[config.mk]
export PLATFORM = asap7
export DESIGN_NAME = pfiform_pop_reader
export DESIGN_NICKNAME = d
export VERILOG_FILES = /design/src/rtl/pfiform_pop_reader.sv
export SDC_FILE = /design/constraint.sdc
export NUM_CORES = 1
export LEC_CHECK = 0
export ABC_AREA = 1
export BUFFER_PORTS_ARGS = -buffer_cell BUFx2_ASAP7_75t_R
export CORE_ASPECT_RATIO = 2
export CORE_UTILIZATION = 25
export CORNER = BC
export DETAILED_ROUTE_END_ITERATION = 12
export PLACE_DENSITY = 0.42
export SETUP_SLACK_MARGIN = 15.0
export SYNTH_ARGS = -nofsm -noshare
export SYNTH_HDL_FRONTEND = slang
export SYNTH_SLANG_ARGS = --single-unit
[constraint.sdc]
# times in ps, capacitances in fF
create_clock -name i_core_clk -period 360 [get_ports i_core_clk]
set_clock_uncertainty 15 [all_clocks]
set_input_delay 36 -clock i_core_clk [delete_from_list [all_inputs] [get_ports i_core_clk]]
set_output_delay 36 -clock i_core_clk [all_outputs]
set_load 5 [all_outputs]
[src/rtl/pfiform_pop_reader.sv]
// PFIFORM pop-side reader: buffers PopData words and replays their valid bytes as a byte stream.
// Optional statistics counters are enabled by defining PFIFORM_RD_STATS_EN.
module pfiform_pop_reader #(
    parameter int BYTE_W         = 8,
    parameter int BYTES_PER_WORD = 12,
    parameter int DEPTH          = 2
) (
    input  logic                             i_core_clk,
    input  logic                             i_rx_rstn,
    input  logic                             PopEnable,
    output logic                             PopPermit,
    input  logic [3:0]                       PopAmout,
    input  logic [BYTE_W*BYTES_PER_WORD-1:0] PopData,
    output logic [BYTE_W-1:0]                o_byte_data,
    output logic                             o_byte_valid,
    input  logic                             i_byte_ready,
    output logic                             o_byte_last,
    output logic                             o_proto_err,
    output logic [15:0]                      o_word_cnt,
    output logic [31:0]                      o_byte_cnt
);

    localparam int WORD_W = BYTE_W * BYTES_PER_WORD;
    localparam int PTR_W  = (DEPTH > 1) ? $clog2(DEPTH) : 1;
    localparam int CNT_W  = $clog2(DEPTH + 1);
    localparam logic [3:0] MAX_AMT = 4'(BYTES_PER_WORD);

    typedef enum logic {ST_EMPTY, ST_SHIFT} state_t;

    state_t            state_q;
    logic [WORD_W-1:0] mem_data [DEPTH];
    logic [3:0]        mem_amt  [DEPTH];
    logic [PTR_W-1:0]  head_q, tail_q, head_next;
    logic [CNT_W-1:0]  count_q, count_next;
    logic [3:0]        idx_q, idx_next;
    logic [3:0]        amt_in, sel_amt;
    logic [WORD_W-1:0] sel_word;
    logic              capture, accept, take, pop;

    function automatic logic [PTR_W-1:0] ptr_inc(input logic [PTR_W-1:0] p);
        return (p == PTR_W'(DEPTH - 1)) ? '0 : p + 1'b1;
    endfunction

    assign amt_in       = (PopAmout > MAX_AMT) ? MAX_AMT : PopAmout;
    assign capture      = PopEnable && PopPermit;
    assign accept       = capture && (amt_in != 4'd0);
    assign take         = o_byte_valid && i_byte_ready;
    assign pop          = take && o_byte_last;
    assign o_byte_valid = (state_q == ST_SHIFT);

    // Next-cycle view of the buffer, so every output can be registered.
    // NOTE: combinational blocks use blocking '=' with a default for every target, so no latch is inferred.
    always_comb begin
        count_next = count_q;
        head_next  = head_q;
        idx_next   = idx_q;
        if (take)
            idx_next = o_byte_last ? 4'd0 : idx_q + 4'd1;
        if (pop)
            head_next = ptr_inc(head_q);
        case ({accept, pop})
            2'b10:   count_next = count_q + 1'b1;
            2'b01:   count_next = count_q - 1'b1;
            default: count_next = count_q;
        endcase
        // The word landing this cycle becomes head when the buffer would otherwise be empty.
        if (accept && (head_next == tail_q)) begin
            sel_word = PopData;
            sel_amt  = amt_in;
        end else begin
            sel_word = mem_data[head_next];
            sel_amt  = mem_amt[head_next];
        end
    end

    // NOTE: the word storage is not reset; count/pointers define validity, so stale contents are never emitted.
    always_ff @(posedge i_core_clk) begin
        if (accept) begin
            mem_data[tail_q] <= PopData;
            mem_amt[tail_q]  <= amt_in;
        end
    end

    // NOTE: sequential state uses non-blocking '<=' so all registers update from the same pre-edge values.
    always_ff @(posedge i_core_clk or negedge i_rx_rstn) begin
        if (!i_rx_rstn) begin
            state_q     <= ST_EMPTY;
            head_q      <= '0;
            tail_q      <= '0;
            count_q     <= '0;
            idx_q       <= '0;
            PopPermit   <= 1'b0;
            o_byte_data <= '0;
            o_byte_last <= 1'b0;
            o_proto_err <= 1'b0;
        end else begin
            count_q   <= count_next;
            head_q    <= head_next;
            idx_q     <= idx_next;
            PopPermit <= (count_next < CNT_W'(DEPTH));
            if (accept)
                tail_q <= ptr_inc(tail_q);
            if (count_next != '0) begin
                state_q     <= ST_SHIFT;
                o_byte_data <= sel_word[idx_next*BYTE_W +: BYTE_W];
                o_byte_last <= (idx_next == sel_amt - 4'd1);
            end else begin
                state_q     <= ST_EMPTY;
                o_byte_data <= '0;
                o_byte_last <= 1'b0;
            end
            if ((PopEnable && !PopPermit) || (capture && (PopAmout == 4'd0)))
                o_proto_err <= 1'b1;
        end
    end

`ifdef PFIFORM_RD_STATS_EN
    always_ff @(posedge i_core_clk or negedge i_rx_rstn) begin
        if (!i_rx_rstn) begin
            o_word_cnt <= '0;
            o_byte_cnt <= '0;
        end else begin
            if (accept)
                o_word_cnt <= o_word_cnt + 16'd1;
            if (take)
                o_byte_cnt <= o_byte_cnt + 32'd1;
        end
    end
`else
    assign o_word_cnt = '0;
    assign o_byte_cnt = '0;
`endif

endmodule
==> results.py, run 1 <==
metrics = {
    "setup_path": {
        "r2r_start": "o_byte_valid$_DFF_PN0_",
        "start_kind": "register",
        "setup.worst_path.end_class": "register",
        "cp_slowest_cell": "DFFASRHQNx1",
        "worstSetupPathType": "register to register",
        "r2r_cells": 12,
        "critical_path_peak_fanout": 19,
        "rr_endpoint": "o_byte_data[5]$_DFF_PN0_",
        "cp.arrival_ps": 364,
        "slowest_delay_ps": 61,
        "crit_top_cell": "OAI21x1",
        "r2r_setup_slack_ps": 31,
        "crit_chain": "INVx4, NAND2x2, OAI21x1, AOI21x1, OAI21x1, BUFx6f, BUFx6f, OAI21x1, OAI21x1, NOR2x1, OAI21x1, AOI21x1",
        "critPathRequiredTime_ps": 396,
        "startpoint": "o_byte_valid$_DFF_PN0_",
        "endpoint": "o_byte_data[5]$_DFF_PN0_",
    },
    "yosys": {
        "synthMostInstantiatedCell": "NAND2x1",
        "yosysUniqueCellTypes": 29,
        "synth-seq-cells": 220,
        "synth_cells": 1507,
        "yosysTopAreaCell": "DFFHQNx1",
        "synth.top_cell.area_share_pct": 31.1,
        "syn_area_per_cell_um2": 0.124,
        "synth_flop_cell": "DFFHQNx1",
        "yosysSeqAreaShare_pct": 35.1,
        "yosys-top-cells-area": "DFFHQNx1 (31%), NAND2x1 (13%), OA21x2 (13%)",
        "syn_area_um2": 188,
        "yosys_warnings": 1,
        "yosys-top-cells-count": "NAND2x1 (283), OA21x2 (238), DFFHQNx1 (200)",
        "async_flop_share_pct": 9.09,
    },
    "die": {
        "start_util_pct": 25.1,
        "core_um2": 746,
        "die_y_um": 40.7,
        "io_pins": 164,
        "die_area_um2": 871,
        "dieWidth_um": 21.4,
        "row_count": 143,
    },
    "timing": {
        "fmax_ghz": 3.04,
        "fin_tns_setup_ps": 0,
        "period_share_pct": 91.3,
        "maxSlewHeadroom_pct": 61.2,
        "hold_viol": 0,
        "max_slew.worst_pin.slew_ps": 124,
        "period_needed_ps": 329,
        "setup_viol": 0,
        "finalMaxSlewViolations": 0,
        "rsz0062_at_grt": "false",
    },
    "global_routing": {
        "gr-total-overflow": 0,
        "first_global_vias": 14100,
        "grt_max_degree": 56,
        "grt_usage_pct": 7.98,
        "grt_pass1_wl_um": 8500,
    },
    "routing": {
        "routed_wl_um": 5830,
        "num_vias": 14900,
        "drc": 0,
        "routedWlPerCell_um": 2.54,
        "drtAntennaViolNets": 0,
        "route.m3.wl_um": 3260,
        "drt_pass1_iterations": 4,
        "first_iter_violations": 162,
        "wl_m4_um": 305,
        "avgViaCountPerCell": 6.50,
        "m2Wirelength_um": 2180,
        "top_layer": "M5",
    },
    "layout": {
        "fillers": 3709,
        "diodes": 0,
        "fin_util_pct": 31.6,
        "drive_gt1_share_pct": 43.5,
        "synthToLayoutAreaGrowth_pct": 25.9,
        "num-nets-final": 2101,
        "final_cell_area_um2": 236,
    },
    "cts": {
        "htree_num_levels": 1,
        "clkTransAtPathRegs_ps": 16,
        "clkSinkCount": 220,
        "tritoncts": "done",
        "clk_latency_ps": 68,
        "root_buffer": "BUFx8",
        "cts_buffers": 14,
        "cts_buffer_depth": 3,
    },
    "job": {
        "max_cap_violations": 0,
    },
    "outcome": {
        "status": "finished clean",
    },
    "placement": {
        "placed_cell_area_um2": 202,
        "hpwl_um": 4110,
        "place.port_buffers": 115,
        "gp_congestion": 0.553,
    },
    "pwr": {
        "peakVddDrop_uv": 7730,
        "total_leakage_power_uw": 0.139,
        "power_density_nw_per_um2": 30600,
    },
    "worst_hold_path": {
        "hp-class": "input pin to async pin",
    },
}
cells in the final DEF (no fill, tap or decap), types with 8 or more instances in the layout:
cell type	n
AND2x2	17
AND3x1	26
AO21x1	160
AOI211x1	8
AOI21x1	104
BUFx16f	11
BUFx2	501
BUFx3	44
BUFx6f	19
DFFASRHQNx1	20
DFFHQNx1	200
INVx1	68
NAND2x1	280
NAND2x2	10
NAND3x1	21
NOR2x1	59
OA21x2	238
OAI21x1	116
TIEHIx1	20
TIELOx1	48
worst min path at each step:
stage | to | slack [ps] | depth (start not counted)
2_1_floorplan | PopPermit$_DFF_PN0_ | 4 | 0
3_3_place_gp | o_proto_err$_DFFE_PN0P_ | 22 | 1
3_5_place_dp | o_proto_err$_DFFE_PN0P_ | 23 | 1
4_1_cts | o_proto_err$_DFFE_PN0P_ | -14 | 5
5_1_grt | mem_data[0][43]$_DFFE_PP_ | 2 | 5
6_report | o_proto_err$_DFFE_PN0P_ | 5 | 5
power breakdown:
group | internal, uW | switching [uW]
logic | 2030 | 2380
registers | 1720 | 320
clock network | 393 | 384
total | 4140 | 3080
repair_timing:
item / 4_1_cts / 5_1_grt
resized for setup: 0 / 0
hold endpoints to repair: 222 / 3
hold buffers: 383 / 2
setup buffers: 0 / 1
setup endpoints to repair: 0 / 1
cell families after synthesis:
| family | share of synthesized area (%) |
|---|---|
| xor+xnor | 0.342 |
| compound gates | 34.8 |
| other cells | 0.0466 |
| simple gates | 21.0 |
| buf+inv | 8.63 |
| flops | 35.1 |
final cells by class:
cell class	instances	area (um^2)	share of cell area, %
sequential	220	65.9	27.9
tap	286	8.34	3.53
timing repair buffer	565	43.9	18.6
tie	68	2.97	1.26
multi-input combinational	1051	106	44.7
inverter	77	3.56	1.51
clock buffer	20	4.94	2.09
clock inverter	4	0.948	0.401
per-stage QoR:
| stage | total power (uW) | hold slack, ps | setup WS, ps | instances |
|---|---|---|---|---|
| after floorplan | 5610 | 4.10 | 67.4 | 1573 |
| after global routing | 7490 | 2.07 | 21.0 | 2291 |
| final | 7220 | 4.92 | 31.4 | 2291 |
| after global placement | 6210 | 22.3 | 27.1 | 1881 |
| after CTS | 7260 | -13.7 | 25.9 | 2288 |
| after detailed placement | 6210 | 23.0 | 28.9 | 1881 |
critical path, delay by kind of cell, from the launching register on:
family / cells / cell delay, ps
compound gates: 7 / 107
buf+inv: 3 / 66
flops: 1 / 61
simple gates: 2 / 37
state kept, by name, summed over array words and instances, names as in the netlist:
name,cells
count_q,2
PopPermit,1
o_byte_last,1
head_q,1
o_proto_err,1
tail_q,1
mem_amt,8
mem_data,192
o_byte_data,8
o_byte_valid,1
idx_q,4
routing by layer:
metal	up-vias	GRT usage [%]
M6	0	0
M2	8425	16.4
M3	505	19.1
M7	-	0
M4	62	1.19
M1	5889	-
M5	0	1.24
Power figures use the tool's default switching activity.
==> inputs of run 2 (changes only) <==
Settings changed: CTS_CLUSTER_SIZE set to 40, RECOVER_POWER set to 50.
==> run 2 against run 1 <==
Against the previous run: combinational power is essentially flat; via count is essentially flat; sequential power is essentially flat; first-iteration DRC count grew 13%; register-to-register slack lost 7 ps; largest power group unchanged.
==> results.py, run 2 (synthesized netlist as in run 1, its figures left out) <==
metrics = {
    "pwr": {
        "power_density_nw_per_um2": 30600,
        "peakVddDrop_uv": 7710,
        "total_leakage_power_uw": 0.137,
    },
    "layout": {
        "fin_util_pct": 31.5,
        "final_common_cell": "BUFx2",
        "synthToLayoutAreaGrowth_pct": 25.5,
        "num-nets-final": 2101,
        "layout_common_cells": "BUFx2 (518), NAND2x1 (281), OA21x2 (238)",
        "final_cell_area_um2": 235,
        "largest_reg_flops": 192,
        "largest-register": "mem_data",
        "reg_top3": "mem_data x192, mem_amt x8, o_byte_data x8",
        "drive_gt1_share_pct": 43.3,
        "diodes": 0,
    },
    "cts": {
        "tritoncts": "done",
        "cts_buffers": 14,
        "cts_buffer_depth": 3,
        "clkSinkCount": 220,
        "htree_num_levels": 1,
        "cts-resized-gates": 0,
        "root_buffer": "BUFx8",
        "clkTransAtPathRegs_ps": 16,
        "clk_latency_ps": 68,
    },
    "die": {
        "io_pins": 164,
        "dieWidth_um": 21.4,
        "row_count": 143,
        "start_util_pct": 25.1,
        "core_um2": 746,
        "die_area_um2": 871,
        "die_y_um": 40.7,
    },
    "timing": {
        "hold_viol": 0,
        "period_needed_ps": 335,
        "maxSlewHeadroom_pct": 59.5,
        "fmax_ghz": 2.98,
        "finalMaxSlewViolations": 0,
        "rsz0062_at_grt": "false",
        "fin_tns_setup_ps": 0,
        "period_share_pct": 93.1,
        "holdWs_ps": 5.29,
        "max_slew.worst_pin.slew_ps": 130,
        "setup_viol": 0,
    },
    "setup_path": {
        "r2r_setup_slack_ps": 25,
        "startpoint": "PopPermit$_DFF_PN0_",
        "start_kind": "register",
        "crit_top_cell": "BUFx2",
        "setup.worst_path.end_class": "register",
        "worstSetupPathType": "register to register",
        "cp_slowest_cell": "BUFx2",
        "cp.arrival_ps": 378,
        "critPathRequiredTime_ps": 403,
        "crit_chain": "AOI21x1, AND2x2, BUFx2, NAND2x2, BUFx2, NAND2x1, OA21x2, BUFx2",
        "critical_path_peak_fanout": 36,
        "r2r_cells": 8,
        "rr_endpoint": "mem_data[1][92]$_DFFE_PP_",
        "r2r_start": "PopPermit$_DFF_PN0_",
        "endpoint": "mem_data[1][92]$_DFFE_PP_",
        "slowest_delay_ps": 68,
    },
    "global_routing": {
        "first_global_vias": 14100,
        "grt_usage_pct": 7.98,
        "grt_max_degree": 56,
        "grt_pass1_wl_um": 8500,
        "gr-total-overflow": 0,
    },
    "routing": {
        "num_vias": 14900,
        "routedWlPerCell_um": 2.54,
        "routed_wl_um": 5830,
        "first_iter_violations": 183,
        "drc": 0,
        "avgViaCountPerCell": 6.50,
        "drtAntennaViolNets": 0,
        "drt_pass1_iterations": 4,
    },
    "outcome": {
        "status": "finished clean",
    },
    "placement": {
        "gp_congestion": 0.553,
        "hpwl_um": 4110,
        "place.port_buffers": 115,
        "placed_cell_area_um2": 202,
    },
    "worst_hold_path": {
        "hp-class": "input pin to register",
    },
    "job": {
        "max_cap_violations": 0,
    },
}
run 2: changes by cell type in the layout (fill, tap and decap cells not counted):
cell and delta:
NOR2x1 +1, BUFx6f -7, INVx1 +1, BUFx2 +17, NAND2x1 +1, NOR2x2 -1
INVx3 -1, BUFx3 -10, NAND2x2 -1
run 2: routing by layer:
metal | wire length, um | global-route usage [%] | vias to the layer above
M3 | 3260 | 19.1 | 506
M5 | 86 | 1.24 | 0
M2 | 2170 | 16.4 | 8427
M1 | - | - | 5889
M7 | 0 | 0 | -
M6 | 0 | 0 | 0
M4 | 307 | 1.19 | 62
run 2: how the worst min path moves through the flow:
stage,from,to,slack [ps],depth (start not counted)
4_1_cts,PopAmout[0],o_proto_err$_DFFE_PN0P_,-14,5
2_1_floorplan,i_rx_rstn,PopPermit$_DFF_PN0_,4,0
5_1_grt,PopData[43],mem_data[0][43]$_DFFE_PP_,2,5
3_3_place_gp,o_proto_err$_DFFE_PN0P_,o_proto_err$_DFFE_PN0P_,22,1
3_5_place_dp,o_proto_err$_DFFE_PN0P_,o_proto_err$_DFFE_PN0P_,23,1
6_report,PopData[71],mem_data[1][71]$_DFFE_PP_,5,5
run 2: cell type report:
type | count | area [um^2]
fillers | 3721 | 511
flip-flops and latches | 220 | 65.9
clock inverters | 4 | 0.948
clock buffers | 20 | 4.94
tie cells | 68 | 2.97
well taps | 286 | 8.34
multi-input cells | 1051 | 106
inverters | 77 | 3.53
repair buffers | 565 | 43.3
run 2: critical path, delay by kind of cell (launching register included):
| family | cells | cell delay, ps |
|---|---|---|
| compound gates | 2 | 34 |
| buf+inv | 3 | 119 |
| flops | 1 | 48 |
| simple gates | 3 | 79 |
run 2: power breakdown:
part	switching (uW)	internal, uW
logic	2370	2020
clock network	384	393
registers	318	1720
total	3080	4120
run 2: timing repair:
item,4_1_cts,5_1_grt
setup buffers,0,1
setup endpoints to repair,0,1
hold buffers,383,2
hold endpoints to repair,222,3
run 2: through the flow:
stage	total power, uW	setup slack, ps	cells
floorplan	5610	67.4	1573
global placement	6210	27.1	1881
detailed placement	6210	28.9	1881
CTS	7260	25.9	2288
global route	7470	14.3	2291
finish	7200	24.8	2291
==> inputs of run 3 (changes only) <==
Settings changed: BUFFER_PORTS_ARGS -buffer_cell BUFx2_ASAP7_75t_R to -buffer_cell BUFx4_ASAP7_75t_R.
==> run 3 against run 2 <==
Against the previous run: total power is 0.99% lower; largest power group unchanged; critical path depth up 4; register-to-register slack lost 5 ps; non-clock buffer count is 27 lower.
==> results.py, run 3 (synthesized netlist as in run 1, its figures left out) <==
metrics = {
    "timing": {
        "max_slew.worst_pin.slew_ps": 177,
        "maxSlewHeadroom_pct": 44.7,
        "rsz0062_at_grt": "false",
        "fmax_ghz": 2.94,
        "period_share_pct": 94.4,
        "setup_viol": 0,
        "hold_viol": 0,
        "period_needed_ps": 340,
        "finalMaxSlewViolations": 0,
        "fin_tns_setup_ps": 0,
        "holdWs_ps": 4.43,
    },
    "setup_path": {
        "slowest_delay_ps": 58,
        "cp_slowest_cell": "DFFASRHQNx1",
        "start_kind": "register",
        "setup.worst_path.end_class": "register",
        "critical_path_peak_fanout": 71,
        "worstSetupPathType": "register to register",
        "critPathRequiredTime_ps": 404,
        "cp.arrival_ps": 384,
        "crit_chain": "INVx4, NAND2x2, NOR2x2, NOR2x2, BUFx6f, AND2x2, AOI21x1, OAI21x1, NOR2x1, NOR2x1, OAI21x1, AOI21x1",
        "r2r_setup_slack_ps": 20,
    },
    "layout": {
        "fillers": 3662,
        "multiInputGateArea_um2": 106,
        "layout_common_cells": "BUFx2 (372), NAND2x1 (282), OA21x2 (238)",
        "largest_reg_flops": 192,
        "drive_gt1_share_pct": 42.5,
        "num-nets-final": 2073,
        "diodes": 0,
        "largest-register": "mem_data",
        "synthToLayoutAreaGrowth_pct": 25.5,
        "reg_top3": "mem_data x192, mem_amt x8, o_byte_data x8",
        "seqCellArea_um2": 65.9,
        "fin_cells": 2262,
        "final_common_cell": "BUFx2",
        "final_cell_area_um2": 235,
    },
    "cts": {
        "cts_buffers": 13,
        "cts-resized-gates": 0,
        "root_buffer": "BUFx8",
        "tritoncts": "done",
        "htree_num_levels": 1,
        "clkSinkCount": 220,
        "cts_buffer_depth": 3,
        "clkTransAtPathRegs_ps": 17,
        "clk_latency_ps": 65,
    },
    "pwr": {
        "peakVddDrop_uv": 9430,
        "internal-power_uw": 4090,
        "clock_power_share_pct": 9.9,
        "power_switching_uw": 3040,
        "total_leakage_power_uw": 0.138,
        "sequentialPowerShare_pct": 28.6,
        "combPwrFrac_pct": 61.6,
        "power_density_nw_per_um2": 30300,
        "switching_share_pct": 42.7,
    },
    "placement": {
        "placed_cell_area_um2": 205,
        "hpwl_um": 4100,
        "gp_congestion": 0.563,
        "place.port_buffers": 115,
        "placedCellCount": 1885,
    },
    "routing": {
        "routed_wl_um": 5780,
        "first_iter_violations": 189,
        "avgViaCountPerCell": 6.53,
        "drtAntennaViolNets": 0,
        "drt_pass1_iterations": 4,
        "num_vias": 14800,
        "routedWlPerCell_um": 2.55,
        "drc": 0,
    },
    "worst_hold_path": {
        "hp-class": "input pin to register",
    },
    "global_routing": {
        "grt_max_degree": 72,
        "gr-total-overflow": 0,
        "first_global_vias": 14100,
        "grt_pass1_wl_um": 8530,
        "grt_usage_pct": 7.95,
    },
    "die": {
        "die_area_um2": 871,
        "io_pins": 164,
        "dieWidth_um": 21.4,
        "core_um2": 746,
        "row_count": 143,
        "die_y_um": 40.7,
        "start_util_pct": 25.1,
    },
    "job": {
        "max_cap_violations": 0,
    },
    "outcome": {
        "status": "finished clean",
    },
}
## run 3: cell count changes in the layout (fill, tap and decap cells not counted), moves of 2 or more
cell / previous run / this run
BUFx4f: 3 / 0
BUFx3: 34 / 37
BUFx2: 518 / 372
BUFx6f: 12 / 18
BUFx4: 0 / 115
BUFx24: 2 / 0
## run 3: area by class of cell
type                    instances  area share, %
well taps                     286           3.54
tie cells                      68           1.26
clock inverters                 3          0.136
flip-flops and latches        220           28.0
repair buffers                538           18.9
multi-input cells            1051           44.8
inverters                      77           1.50
clock buffers                  19           1.91
## run 3: critical path, delay by kind of cell, from the launching register on
family	cells	cell delay (ps)
compound gates	4	39
flops	1	58
simple gates	6	126
buf+inv	2	43
## run 3: final timing paths
kind                                      startpoint                         to  depth (start not counted)
max in group asynchronous                  i_rx_rstn   o_byte_data[6]$_DFF_PN0_                          5
setup / recovery              o_byte_valid$_DFF_PN0_   o_byte_data[1]$_DFF_PN0_                         12
hold / removal                           PopData[19]  mem_data[0][19]$_DFFE_PP_                          4
min in group asynchronous                  i_rx_rstn    o_proto_err$_DFFE_PN0P_                          5
hold reg to reg            mem_data[0][19]$_DFFE_PP_  mem_data[0][19]$_DFFE_PP_                          2
setup reg to reg              o_byte_valid$_DFF_PN0_   o_byte_data[1]$_DFF_PN0_                         12
## run 3: power by group through the flow
stage / logic (uW) / registers (uW) / clock network (uW)
after floorplan: 3580 / 2030 / 0
after global routing: 4610 / 2060 / 742
final: 4390 / 2040 / 702
after CTS: 4430 / 2040 / 718
after detailed placement: 4170 / 2070 / 0
after global placement: 4170 / 2080 / 0
## run 3: repair_timing
| action | 4_1_cts | 5_1_grt |
|---|---|---|
| hold endpoints to repair | 218 | 7 |
| setup buffers | 0 | 1 |
| hold buffers | 349 | 5 |
| setup endpoints to repair | 0 | 4 |
## run 3: metal layers
| metal | routed length, um | GRT usage, % |
|---|---|---|
| M2 | 2160 | 16.4 |
| M3 | 3220 | 18.8 |
| M4 | 313 | 1.36 |
| M5 | 86 | 1.21 |
| M6 | 0 | 0 |
| M7 | 0 | 0 |
## run 3: through the flow
step	util [%]	worst slack, ps	power, uW
2_1_floorplan	-	67.4	5610
3_3_place_gp	27.5	37.9	6250
3_5_place_dp	27.5	36.5	6250
4_1_cts	31.6	34.9	7190
5_1_grt	31.5	16.5	7410
6_report	31.5	20.1	7130
